## src/rtl/svc_rv_ex_muldiv_pkg.sv

```systemverilog
// Shared M-extension funct3 encodings, also used by decode.
package svc_rv_ex_muldiv_pkg;

  localparam logic [2:0] FUNCT3_MUL    = 3'b000;
  localparam logic [2:0] FUNCT3_MULH   = 3'b001;
  localparam logic [2:0] FUNCT3_MULHSU = 3'b010;
  localparam logic [2:0] FUNCT3_MULHU  = 3'b011;
  localparam logic [2:0] FUNCT3_DIV    = 3'b100;
  localparam logic [2:0] FUNCT3_DIVU   = 3'b101;
  localparam logic [2:0] FUNCT3_REM    = 3'b110;
  localparam logic [2:0] FUNCT3_REMU   = 3'b111;

  function automatic logic f3_signed_div(logic [2:0] f3);
    return (f3 == FUNCT3_DIV) || (f3 == FUNCT3_REM);
  endfunction

endpackage

```

## src/rtl/svc_rv_divider.sv

```systemverilog
// Iterative unsigned restoring divider: latches operands on start, one quotient
// bit per cycle; done flags the last iteration with quotient/remainder valid alongside it.
module svc_rv_divider #(
  parameter int XLEN = 32
) (
  input  logic            clk,
  input  logic            rst_n,
  input  logic            start,
  input  logic            abort,
  input  logic [XLEN-1:0] dividend,
  input  logic [XLEN-1:0] divisor,
  output logic            done,
  output logic [XLEN-1:0] quotient,
  output logic [XLEN-1:0] remainder
);

  localparam int CW = $clog2(XLEN);

  logic            active;
  logic [CW-1:0]   counter;
  logic [XLEN-1:0] quo;
  logic [XLEN-1:0] rem;
  logic [XLEN-1:0] dvsr;
  logic [XLEN:0]   shifted;
  logic [XLEN:0]   diff;
  logic            fits;
  logic [XLEN-1:0] quo_next;
  logic [XLEN-1:0] rem_next;

  assign shifted  = {rem, quo[XLEN-1]};
  assign diff     = shifted - {1'b0, dvsr};
  assign fits     = !diff[XLEN];
  assign quo_next = {quo[XLEN-2:0], fits};
  assign rem_next = fits ? diff[XLEN-1:0] : shifted[XLEN-1:0];

  // Outputs are the post-step values so the caller can register them on the last edge.
  assign done      = active && (counter == CW'(XLEN - 1));
  assign quotient  = quo_next;
  assign remainder = rem_next;

  always_ff @(posedge clk) begin
    if (!rst_n) begin
      active  <= 1'b0;
      counter <= '0;
      quo     <= '0;
      rem     <= '0;
      dvsr    <= '0;
    end else if (abort) begin
      active  <= 1'b0;
      counter <= '0;
    end else if (start) begin
      active  <= 1'b1;
      counter <= '0;
      quo     <= dividend;
      rem     <= '0;
      dvsr    <= divisor;
    end else if (active) begin
      quo <= quo_next;
      rem <= rem_next;
      if (done) begin
        active  <= 1'b0;
        counter <= '0;
      end else begin
        counter <= counter + 1'b1;
      end
    end
  end

endmodule

```

## src/rtl/svc_rv_ex_muldiv.sv

```systemverilog
// Multi-cycle RV32M/RV64M execute unit: MUL 3 cycles, DIV XLEN+2 cycles in EX.
// Define SVC_RV_MULDIV_DIV_EARLY_EN to finish x/0 and signed MIN/-1 in 2 cycles.
module svc_rv_ex_muldiv
  import svc_rv_ex_muldiv_pkg::*;
#(
  parameter int XLEN = 32
) (
  input  logic            clk,
  input  logic            rst_n,
  input  logic            flush,
  input  logic            ex_advance,
  input  logic            is_m_ex,
  input  logic [2:0]      funct3_ex,
  input  logic [XLEN-1:0] rs1_data,
  input  logic [XLEN-1:0] rs2_data,
  output logic            busy,
  output logic            result_valid,
  output logic [XLEN-1:0] result
);

  typedef enum logic [1:0] {IDLE, MUL, DIV, DONE} state_t;

  localparam logic [XLEN-1:0] MIN = {1'b1, {(XLEN-1){1'b0}}};

  state_t          state;
  logic [XLEN-1:0] op_a, op_b;
  logic [2:0]      f3;
  logic            q_neg, r_neg, div_zero, div_ovf, valid_q;

  function automatic logic [XLEN-1:0] special_res(logic [2:0] f, logic [XLEN-1:0] a, logic zero);
    if (zero) return f[1] ? a : '1;
    return f[1] ? '0 : MIN;
  endfunction

  // Operand classification done on the raw inputs while in IDLE.
  logic            in_signed, in_zero, in_ovf, early_special, div_start;
  logic [XLEN-1:0] abs_a, abs_b;

  assign in_signed = f3_signed_div(funct3_ex);
  assign in_zero   = (rs2_data == '0);
  assign in_ovf    = in_signed && (rs1_data == MIN) && (rs2_data == '1);
  assign abs_a     = (in_signed && rs1_data[XLEN-1]) ? -rs1_data : rs1_data;
  assign abs_b     = (in_signed && rs2_data[XLEN-1]) ? -rs2_data : rs2_data;
`ifdef SVC_RV_MULDIV_DIV_EARLY_EN
  assign early_special = in_zero || in_ovf;
`else
  assign early_special = 1'b0;
`endif
  assign div_start = (state == IDLE) && is_m_ex && !flush && funct3_ex[2] && !early_special;

  logic            div_done;
  logic [XLEN-1:0] div_q, div_r;

  svc_rv_divider #(.XLEN(XLEN)) u_divider (
    .clk       (clk),
    .rst_n     (rst_n),
    .start     (div_start),
    .abort     (flush),
    .dividend  (abs_a),
    .divisor   (abs_b),
    .done      (div_done),
    .quotient  (div_q),
    .remainder (div_r)
  );

  // One extra sign bit per operand lets a single signed multiply cover all three signedness modes.
  logic                   sa, sb;
  logic signed [2*XLEN+1:0] a_ext, b_ext, prod;
  logic [XLEN-1:0]        mul_res, q_fix, r_fix, div_res;

  assign sa      = (f3 == FUNCT3_MUL) || (f3 == FUNCT3_MULH) || (f3 == FUNCT3_MULHSU);
  assign sb      = (f3 == FUNCT3_MUL) || (f3 == FUNCT3_MULH);
  assign a_ext   = {{(XLEN+2){sa & op_a[XLEN-1]}}, op_a};
  assign b_ext   = {{(XLEN+2){sb & op_b[XLEN-1]}}, op_b};
  assign prod    = a_ext * b_ext;
  assign mul_res = (f3 == FUNCT3_MUL) ? prod[XLEN-1:0] : prod[2*XLEN-1:XLEN];

  assign q_fix   = q_neg ? -div_q : div_q;
  assign r_fix   = r_neg ? -div_r : div_r;
  assign div_res = (div_zero || div_ovf) ? special_res(f3, op_a, div_zero)
                                         : (f3[1] ? r_fix : q_fix);

  assign busy         = rst_n && is_m_ex && !flush && (state != DONE);
  assign result_valid = valid_q && !flush;

  always_ff @(posedge clk) begin
    if (!rst_n) begin
      state    <= IDLE;
      valid_q  <= 1'b0;
      result   <= '0;
      op_a     <= '0;
      op_b     <= '0;
      f3       <= '0;
      q_neg    <= 1'b0;
      r_neg    <= 1'b0;
      div_zero <= 1'b0;
      div_ovf  <= 1'b0;
    end else if (flush) begin
      state   <= IDLE;
      valid_q <= 1'b0;
    end else begin
      unique case (state)
        IDLE: if (is_m_ex) begin
          op_a     <= rs1_data;
          op_b     <= rs2_data;
          f3       <= funct3_ex;
          q_neg    <= in_signed && !in_zero && (rs1_data[XLEN-1] ^ rs2_data[XLEN-1]);
          r_neg    <= in_signed && rs1_data[XLEN-1];
          div_zero <= in_zero;
          div_ovf  <= in_ovf;
          if (!funct3_ex[2]) begin
            state <= MUL;
          end else if (early_special) begin
            result  <= special_res(funct3_ex, rs1_data, in_zero);
            valid_q <= 1'b1;
            state   <= DONE;
          end else begin
            state <= DIV;
          end
        end
        MUL: begin
          result  <= mul_res;
          valid_q <= 1'b1;
          state   <= DONE;
        end
        DIV: if (div_done) begin
          result  <= div_res;
          valid_q <= 1'b1;
          state   <= DONE;
        end
        DONE: if (ex_advance) begin
          valid_q <= 1'b0;
          state   <= IDLE;
        end
        default: state <= IDLE;
      endcase
    end
  end

endmodule

```

## config.mk

```make
export PLATFORM = ihp-sg13g2
export DESIGN_NAME = svc_rv_ex_muldiv
export DESIGN_NICKNAME = d
export VERILOG_FILES = /design/src/rtl/svc_rv_ex_muldiv_pkg.sv /design/src/rtl/svc_rv_divider.sv /design/src/rtl/svc_rv_ex_muldiv.sv
export SDC_FILE = /design/constraint.sdc
export NUM_CORES = 2
export LEC_CHECK = 0
export BUFFER_PORTS_ARGS = -buffer_cell sg13g2_buf_2
export CORE_ASPECT_RATIO = 1.25
export CORE_MARGIN = 20
export CORE_UTILIZATION = 60
export CTS_CLUSTER_DIAMETER = 150
export CTS_CLUSTER_SIZE = 4
export DETAILED_ROUTE_END_ITERATION = 16
export HOLD_SLACK_MARGIN = 0.08
export MAX_ROUTING_LAYER = Metal4
export PLACE_DENSITY_LB_ADDON = 0.25
export SLEW_MARGIN = 20
export SYNTH_ARGS = -nofsm -noshare
export SYNTH_HDL_FRONTEND = slang
export SYNTH_SLANG_ARGS = --single-unit
```

## constraint.sdc

```tcl
create_clock -name clk -period 9.5 [get_ports clk]
set_input_delay 0.475 -clock clk [delete_from_list [all_inputs] [get_ports clk]]
set_output_delay 0.475 -clock clk [all_outputs]
set_load 0.005 [all_outputs]
```

Yosys cells after proc, flatten, opt, wreduce, memory -nomap -nowiden
Index checks and enable logic that the tools add are counted.

cells by class
  add/sub/neg operators = 6
  multipliers = 1
  eq/ne operators = 14
  mux-type cells = 31
  bitwise operators = 6
  reduce and logical (&&, ||, !) cells = 34

operator list
  kind                                                 count
  2-to-1 mux 32 bit                                    17
  negation 32 bit                                      4
  equality test 32 bit, second input constant          2
  multiplier 33 x 33 -> 64 bit                         1
  case mux 32 bit (2 select lines)                     1
  subtractor 33 x 32 -> 33 bit                         1
  logical NOT 32 bit                                   1
  logical AND 1 bit                                    14
  AND reduction 3 bit                                  4
  2-to-1 mux 2 bit                                     4
  inequality test 2 bit, second input constant         4
  case mux 2 bit (4 select lines)                      1
  equality test 3 bit, second input constant           2
  2-to-1 mux 1 bit                                     6
  adder 5 x 1 -> 5 bit, second input constant          1
  equality test 5 bit, second input constant           1
  2-to-1 mux 5 bit                                     1
  equality test 2 bit, second input constant           2
  logical OR 1 bit                                     4
  AND reduction 2 bit                                  2
  nonzero test 2 bit                                   2
  equality test 3 x 1 -> 1 bit, second input constant  1
  equality test 3 x 2 -> 1 bit, second input constant  1
  logical NOT 1 bit                                    3
  9 further kinds                                      12

word-level totals
  register bits = 208
  input port bits = 72
  output and inout bits = 34
  logic and storage cells = 107

Depth between registers and ports, before layout
  word-level depth = 8
  depth in mapped cells = 48
  gate-level depth less buffers = 32

By module
A second synthesis with hierarchy kept.

unflattened totals
  cells, all modules = 11813
  area, all modules = 129891.0 µm²

by module, submodules not included
  module            instances  cells each  area each (µm²)  sequential area each (µm²)
  svc_rv_ex_muldiv  1          10813       116706.1         5192.8
  svc_rv_divider    1          1000        13184.9          4996.9

Least setup slack after synthesis
No wires, ideal clock.

  path kind = register -> register
  from = register u_divider.dvsr[0]
  to = register result[27]
  setup time = 0.126 ns
  data arrival time = 4.718 ns
  required time = 9.374 ns
  setup slack = 4.656 ns
  stages on the path, launching flop included = 49
  path buffers = 16
  clock period less this slack = 4.844 ns
  cell sequence = dfrbpq_1 > buf_8 > nor2b_2 > buf_8 > o21ai_1 > a21o_1 > buf_2 > nand3_1 > buf_4 > a221oi_1 > o21ai_1 > a221oi_1 > buf_2 > o21ai_1 > a221oi_1 > o21ai_1 > buf_2 > o21ai_1 > [13 not listed] > buf_4 > nor4_2 > nand2b_2 > or3_1 > buf_4 > or3_1 > buf_4 > nor3_2 > nor2b_2 > nand3b_1 > buf_2 > o21ai_1 > xnor2_1 > nand3_1 > nand4_1 > nand3_1 > a21o_1 > a21oi_1

on the way
  longest elaborated chain between the ends = 8
  elaborated cells on any way between the ends = 11
  those cells by class = add/sub: 3; mux: 7; reduce/logical: 1

ends and longest elaborated chain
  item                                                    line                                            text
  start: declaration                                      svc_rv_divider.sv:23                            logic [XLEN-1:0] dvsr;
  start signal: assignment                                svc_rv_divider.sv:56                            dvsr <= divisor;
  subtractor 33 x 32 -> 33 bit (*)                        svc_rv_divider.sv:31                            assign diff = shifted - {1'b0, dvsr};
  2-to-1 mux 32 bit or logical NOT 1 bit (tied branches)  svc_rv_divider.sv:34, svc_rv_divider.sv:32
  negation 32 bit (on tied branches)                      svc_rv_ex_muldiv.sv:79, svc_rv_ex_muldiv.sv:78
  2-to-1 mux 32 bit (on tied branches)                    svc_rv_ex_muldiv.sv:79, svc_rv_ex_muldiv.sv:78
  2-to-1 mux 32 bit (*)                                   svc_rv_ex_muldiv.sv:81                          : (f3[1] ? r_fix : q_fix);
  2-to-1 mux 32 bit (*)                                   svc_rv_ex_muldiv.sv:80                          assign div_res = (div_zero || div_ovf) ? special_res(f3, op_a, div_zero)
  2-to-1 mux 32 bit (*)                                   svc_rv_ex_muldiv.sv:126                         DIV: if (div_done) begin
  case mux 32 bit (2 select lines) (*)                    svc_rv_ex_muldiv.sv:102                         unique case (state)
  end signal: assignment                                  svc_rv_ex_muldiv.sv:114                         result <= special_res(funct3_ex, rs1_data, in_zero);
  end signal: assignment                                  svc_rv_ex_muldiv.sv:122                         result <= mul_res;
  end signal: assignment                                  svc_rv_ex_muldiv.sv:127                         result <= div_res;
  end: declaration                                        svc_rv_ex_muldiv.sv:18                          output logic [XLEN-1:0] result

Mark *: on every way between the ends. The rest lies on a longest branch, timed or not. The select of a mux whose other input is x is not followed.
A chain may end at the register's enable or synchronous reset.

Worst setup path in the final report
  from = register op_b[11]
  to = register result[28]

on the way
  longest elaborated chain between the ends = 3

ends and longest elaborated chain
  item                              line                     text
  start: declaration                svc_rv_ex_muldiv.sv:26   logic [XLEN-1:0] op_a, op_b;
  start signal: assignment          svc_rv_ex_muldiv.sv:105  op_b <= rs2_data;
  multiplier 33 x 33 -> 64 bit      svc_rv_ex_muldiv.sv:75   assign prod = a_ext * b_ext;
  2-to-1 mux 32 bit                 svc_rv_ex_muldiv.sv:76   assign mul_res = (f3 == FUNCT3_MUL) ? prod[XLEN-1:0] : prod[2*XLEN-1:XLEN];
  case mux 32 bit (2 select lines)  svc_rv_ex_muldiv.sv:102

No other way between the ends.

==> run_results.csv <==
group,metric,value,unit
worst_hold_path,min_path_type,"reg -> reg",
pwr,p_per_area,32.6,nW/µm²
setup_path,end_kind,"flop",
die,row_count,139,
setup_path,cp_num_buf_inv,6,
finish,final_cells,11900,
sta,setup_viol,0,
clock_network,cts_root_buf,"buf_16",
die,tap-cell-count,0,
global_route,grt_pass1_vias,71200,
sta,grt_setup_unrepaired,"no",
sta,fin_setup_tns,0,ns
finish,layout-drive-gt1-share,2.04,%
detailed_routing,totalWireLength,340,mm
clock_network,insertion_delay,0.30,ns
setup_path,startpoint_type,"flop",
run,maxCapViolCount,0,
logic_synthesis,yosys_warnings,1,
status,status,"complete, no violations",
setup_path,crit_path_top_delay_cell,"nor3_1",
die,ios,106,
setup_path,cpLargestDelayFamily,"compound AO/OA/AOI/OAI gates",
sta,fmax,138,MHz
die,core,223000,µm²
sta,holdWs,0.302,ns
logic_synthesis,ys.flop_type,"dfrbpq_1",
sta,setup_ws,2.27,ns
detailed_routing,drt_iter0_drc,7587,
global_route,antenna_found_initial,1,
logic_synthesis,syn_area,135000,µm²
clock_network,cts_setup_buffers,0,
die,initial_core_util,60.6,%
placed_design,io_buffers,105,
sta,max_slew.worst_pin.slew,0.759,ns
placed_design,dp_cells,11800,
detailed_routing,dr_total_vias,82400,
clock_network,cts-resized-gates,0,
finish,area_delta_synth_final,-5.07,%
global_route,grt_first_pass_wirelength,506,mm
global_route,grt_overflow,0,
detailed_routing,dr_wl_metal4,46.8,mm
global_route,grt_max_degree,9,
clock_network,cts_tree,"built",
die,dieArea,265000,µm²
pwr,switching_share,34.6,%
pwr,p_sw,0.00145,W
sta,hold_viol,0,
pwr,clkPwrFrac,33.1,%
setup_path,cpMostUsedCell,"o21ai_1",
detailed_routing,drt-metal2-wl,163,mm
clock_network,cts_sinks,208,
detailed_routing,drc,0,
finish,n_antenna_cell,0,
setup_path,cp.arrival,7.37,ns
die,die-height,571,µm
detailed_routing,wl_per_cell,28.7,µm
setup_path,crit_fanout,8,
detailed_routing,metal3WireLength,131,mm
pwr,p_leak,6370,nW
clock_network,clock_path_buffers,3,
placed_design,pre_cts_ws,2.34,ns
logic_synthesis,syn_avg_cell_area,11.0,µm²
placed_design,gp_congestion,0.726,
sta,drv_fanout,0,
finish,fillCellCount,13300,
sta,slew_headroom,69.7,%
logic_synthesis,synth.distinct_cells,41,
setup_path,crit_type,"reg -> reg",
clock_network,h-tree-depth,3,
clock_network,hold_buffers,0,
logic_synthesis,yosysSeqAreaShare,7.54,%
pwr,pwr-share-seq,30.1,%
sta,maxSlewViolCount,0,
logic_synthesis,ys_seq_elements,208,
sta,period_share,76.1,%
global_route,globalRouteTotalUtil,21.9,%
clock_network,clk_pin_slew,0.02,ns
logic_synthesis,synthCells,12300,
setup_path,crit_required,9.65,ns
finish,fin_nets,11900,
setup_path,r2r_setup_slack,2.27,ns
detailed_routing,drtPass1Iterations,6,
clock_network,cts_buffers,61,
setup_path,max_stage_delay,0.48,ns
sta,clock_skew,0.0126,ns
detailed_routing,antenna_left,0,
sta,fin_crit,7.23,ns
die,die_width,464,µm
detailed_routing,viasPerCell,6.96,
placed_design,hpwlAfterDp,292,mm
pwr,ir_worst_vdd,3.38,mV
pwr,p_int,0.00273,W
pwr,pwr-share-comb,36.8,%
worst paths after layout:
| check | from | endpoint | cells after the start |
|---|---|---|---|
| max | op_b[11]$_SDFFE_PN0P_ | result[28]$_SDFFE_PN0P_ | 37 |
| min | u_divider.rem[6]$_SDFFE_PN0P_ | u_divider.rem[6]$_SDFFE_PN0P_ | 2 |
| max reg2reg | op_b[11]$_SDFFE_PN0P_ | result[28]$_SDFFE_PN0P_ | 37 |
| min reg2reg | u_divider.rem[6]$_SDFFE_PN0P_ | u_divider.rem[6]$_SDFFE_PN0P_ | 2 |
per-layer routing:
layer	share of wire (%)	global-route usage [%]	up-vias
Metal3	38	21.7	5415
Metal5	0	-	-
Metal1	-	-	39200
Metal4	14	2.24	0
Metal2	48	41.8	37800
stage by stage:
step | cell area [µm²] | total power [W] | util, %
final | 128000 | 0.00419 | 57.5
after global routing | 128000 | 0.00436 | 57.5
after CTS | 128000 | 0.00415 | 57.5
after detailed placement | 125000 | 0.00277 | 56.2
after global placement | 125000 | 0.00273 | 56.2
after floorplan | 137000 | 0.00252 | -
power groups by stage:
stage	Clock (W)	Sequential [W]	Combinational, W
floorplan	0	0.00123	0.00129
CTS	0.00138	0.00126	0.00151
global route	0.00142	0.00126	0.00168
finish	0.00139	0.00126	0.00154
detailed placement	0	0.00127	0.00151
global placement	0	0.00126	0.00147
final cells by class:
cell class / instances / area, µm² / area share [%]
repair buffers: 954 / 7110 / 5.55
tie cells: 208 / 1510 / 1.18
multi-input cells: 10200 / 105000 / 82.0
flip-flops and latches: 208 / 10200 / 7.94
clock buffers: 65 / 2950 / 2.30
inverters: 248 / 1350 / 1.05
synthesized netlist by cell type (208+ instances only):
cell / number / area, µm²
a21o_1: 286 / 3630
a21oi_1: 852 / 7730
a22oi_1: 314 / 3410
and2_1: 284 / 2580
buf_1: 897 / 6510
buf_2: 296 / 2690
buf_8: 231 / 5450
dfrbpq_1: 208 / 10200
inv_1: 247 / 1340
nand2_1: 1980 / 14400
nand2b_1: 236 / 2140
nand3_1: 252 / 2290
nand4_1: 307 / 3340
nor2_1: 930 / 6750
nor3_1: 226 / 2050
o21ai_1: 1147 / 10400
or2_1: 238 / 2160
xnor2_1: 1739 / 25200
xor2_1: 663 / 9620
logic make-up after synthesis:
group                  Yosys count  share of synthesized area (%)
other                            1                        0.00537
AND/OR/NAND/NOR               4932                           30.6
flip-flops                     208                           7.54
buffers and inverters         1887                           14.6
AO/OA/AOI/OAI                 2751                           20.3
XOR/XNOR                      2402                           25.8
multiplexers                    84                           1.13
cell usage in the layout (no fill, tap or decap), drive strengths merged:
| cell | count |
|---|---|
| a21o | 288 |
| a21oi | 874 |
| a221oi | 128 |
| a22oi | 314 |
| and2 | 284 |
| and3 | 84 |
| and4 | 37 |
| buf | 1019 |
| dfrbpq | 208 |
| inv | 248 |
| mux2 | 84 |
| nand2 | 1989 |
| nand2b | 237 |
| nand3 | 252 |
| nand3b | 27 |
| nand4 | 307 |
| nor2 | 936 |
| nor2b | 149 |
| nor3 | 242 |
| nor4 | 48 |
| o21ai | 1147 |
| or2 | 239 |
| or3 | 82 |
| or4 | 19 |
| tiehi | 208 |
| xnor2 | 1739 |
| xor2 | 663 |
flip-flops by register name, summed over array words and instances, names as in the netlist:
name / count
op_a: 32
op_b: 32
result: 32
u_divider.dvsr: 32
u_divider.quo: 32
u_divider.rem: 32
u_divider.counter: 5
f3: 3
state: 2
div_ovf: 1
div_zero: 1
q_neg: 1
r_neg: 1
u_divider.active: 1
valid_q: 1
tightest hold or removal path: cells and delay by family, from the launching register on:
kind | cells | cell delay (ns)
compound gates | 1 | 0.07
simple gates | 1 | 0.03
flops | 1 | 0.17
Note: power is estimated with default switching activity, not from simulation.
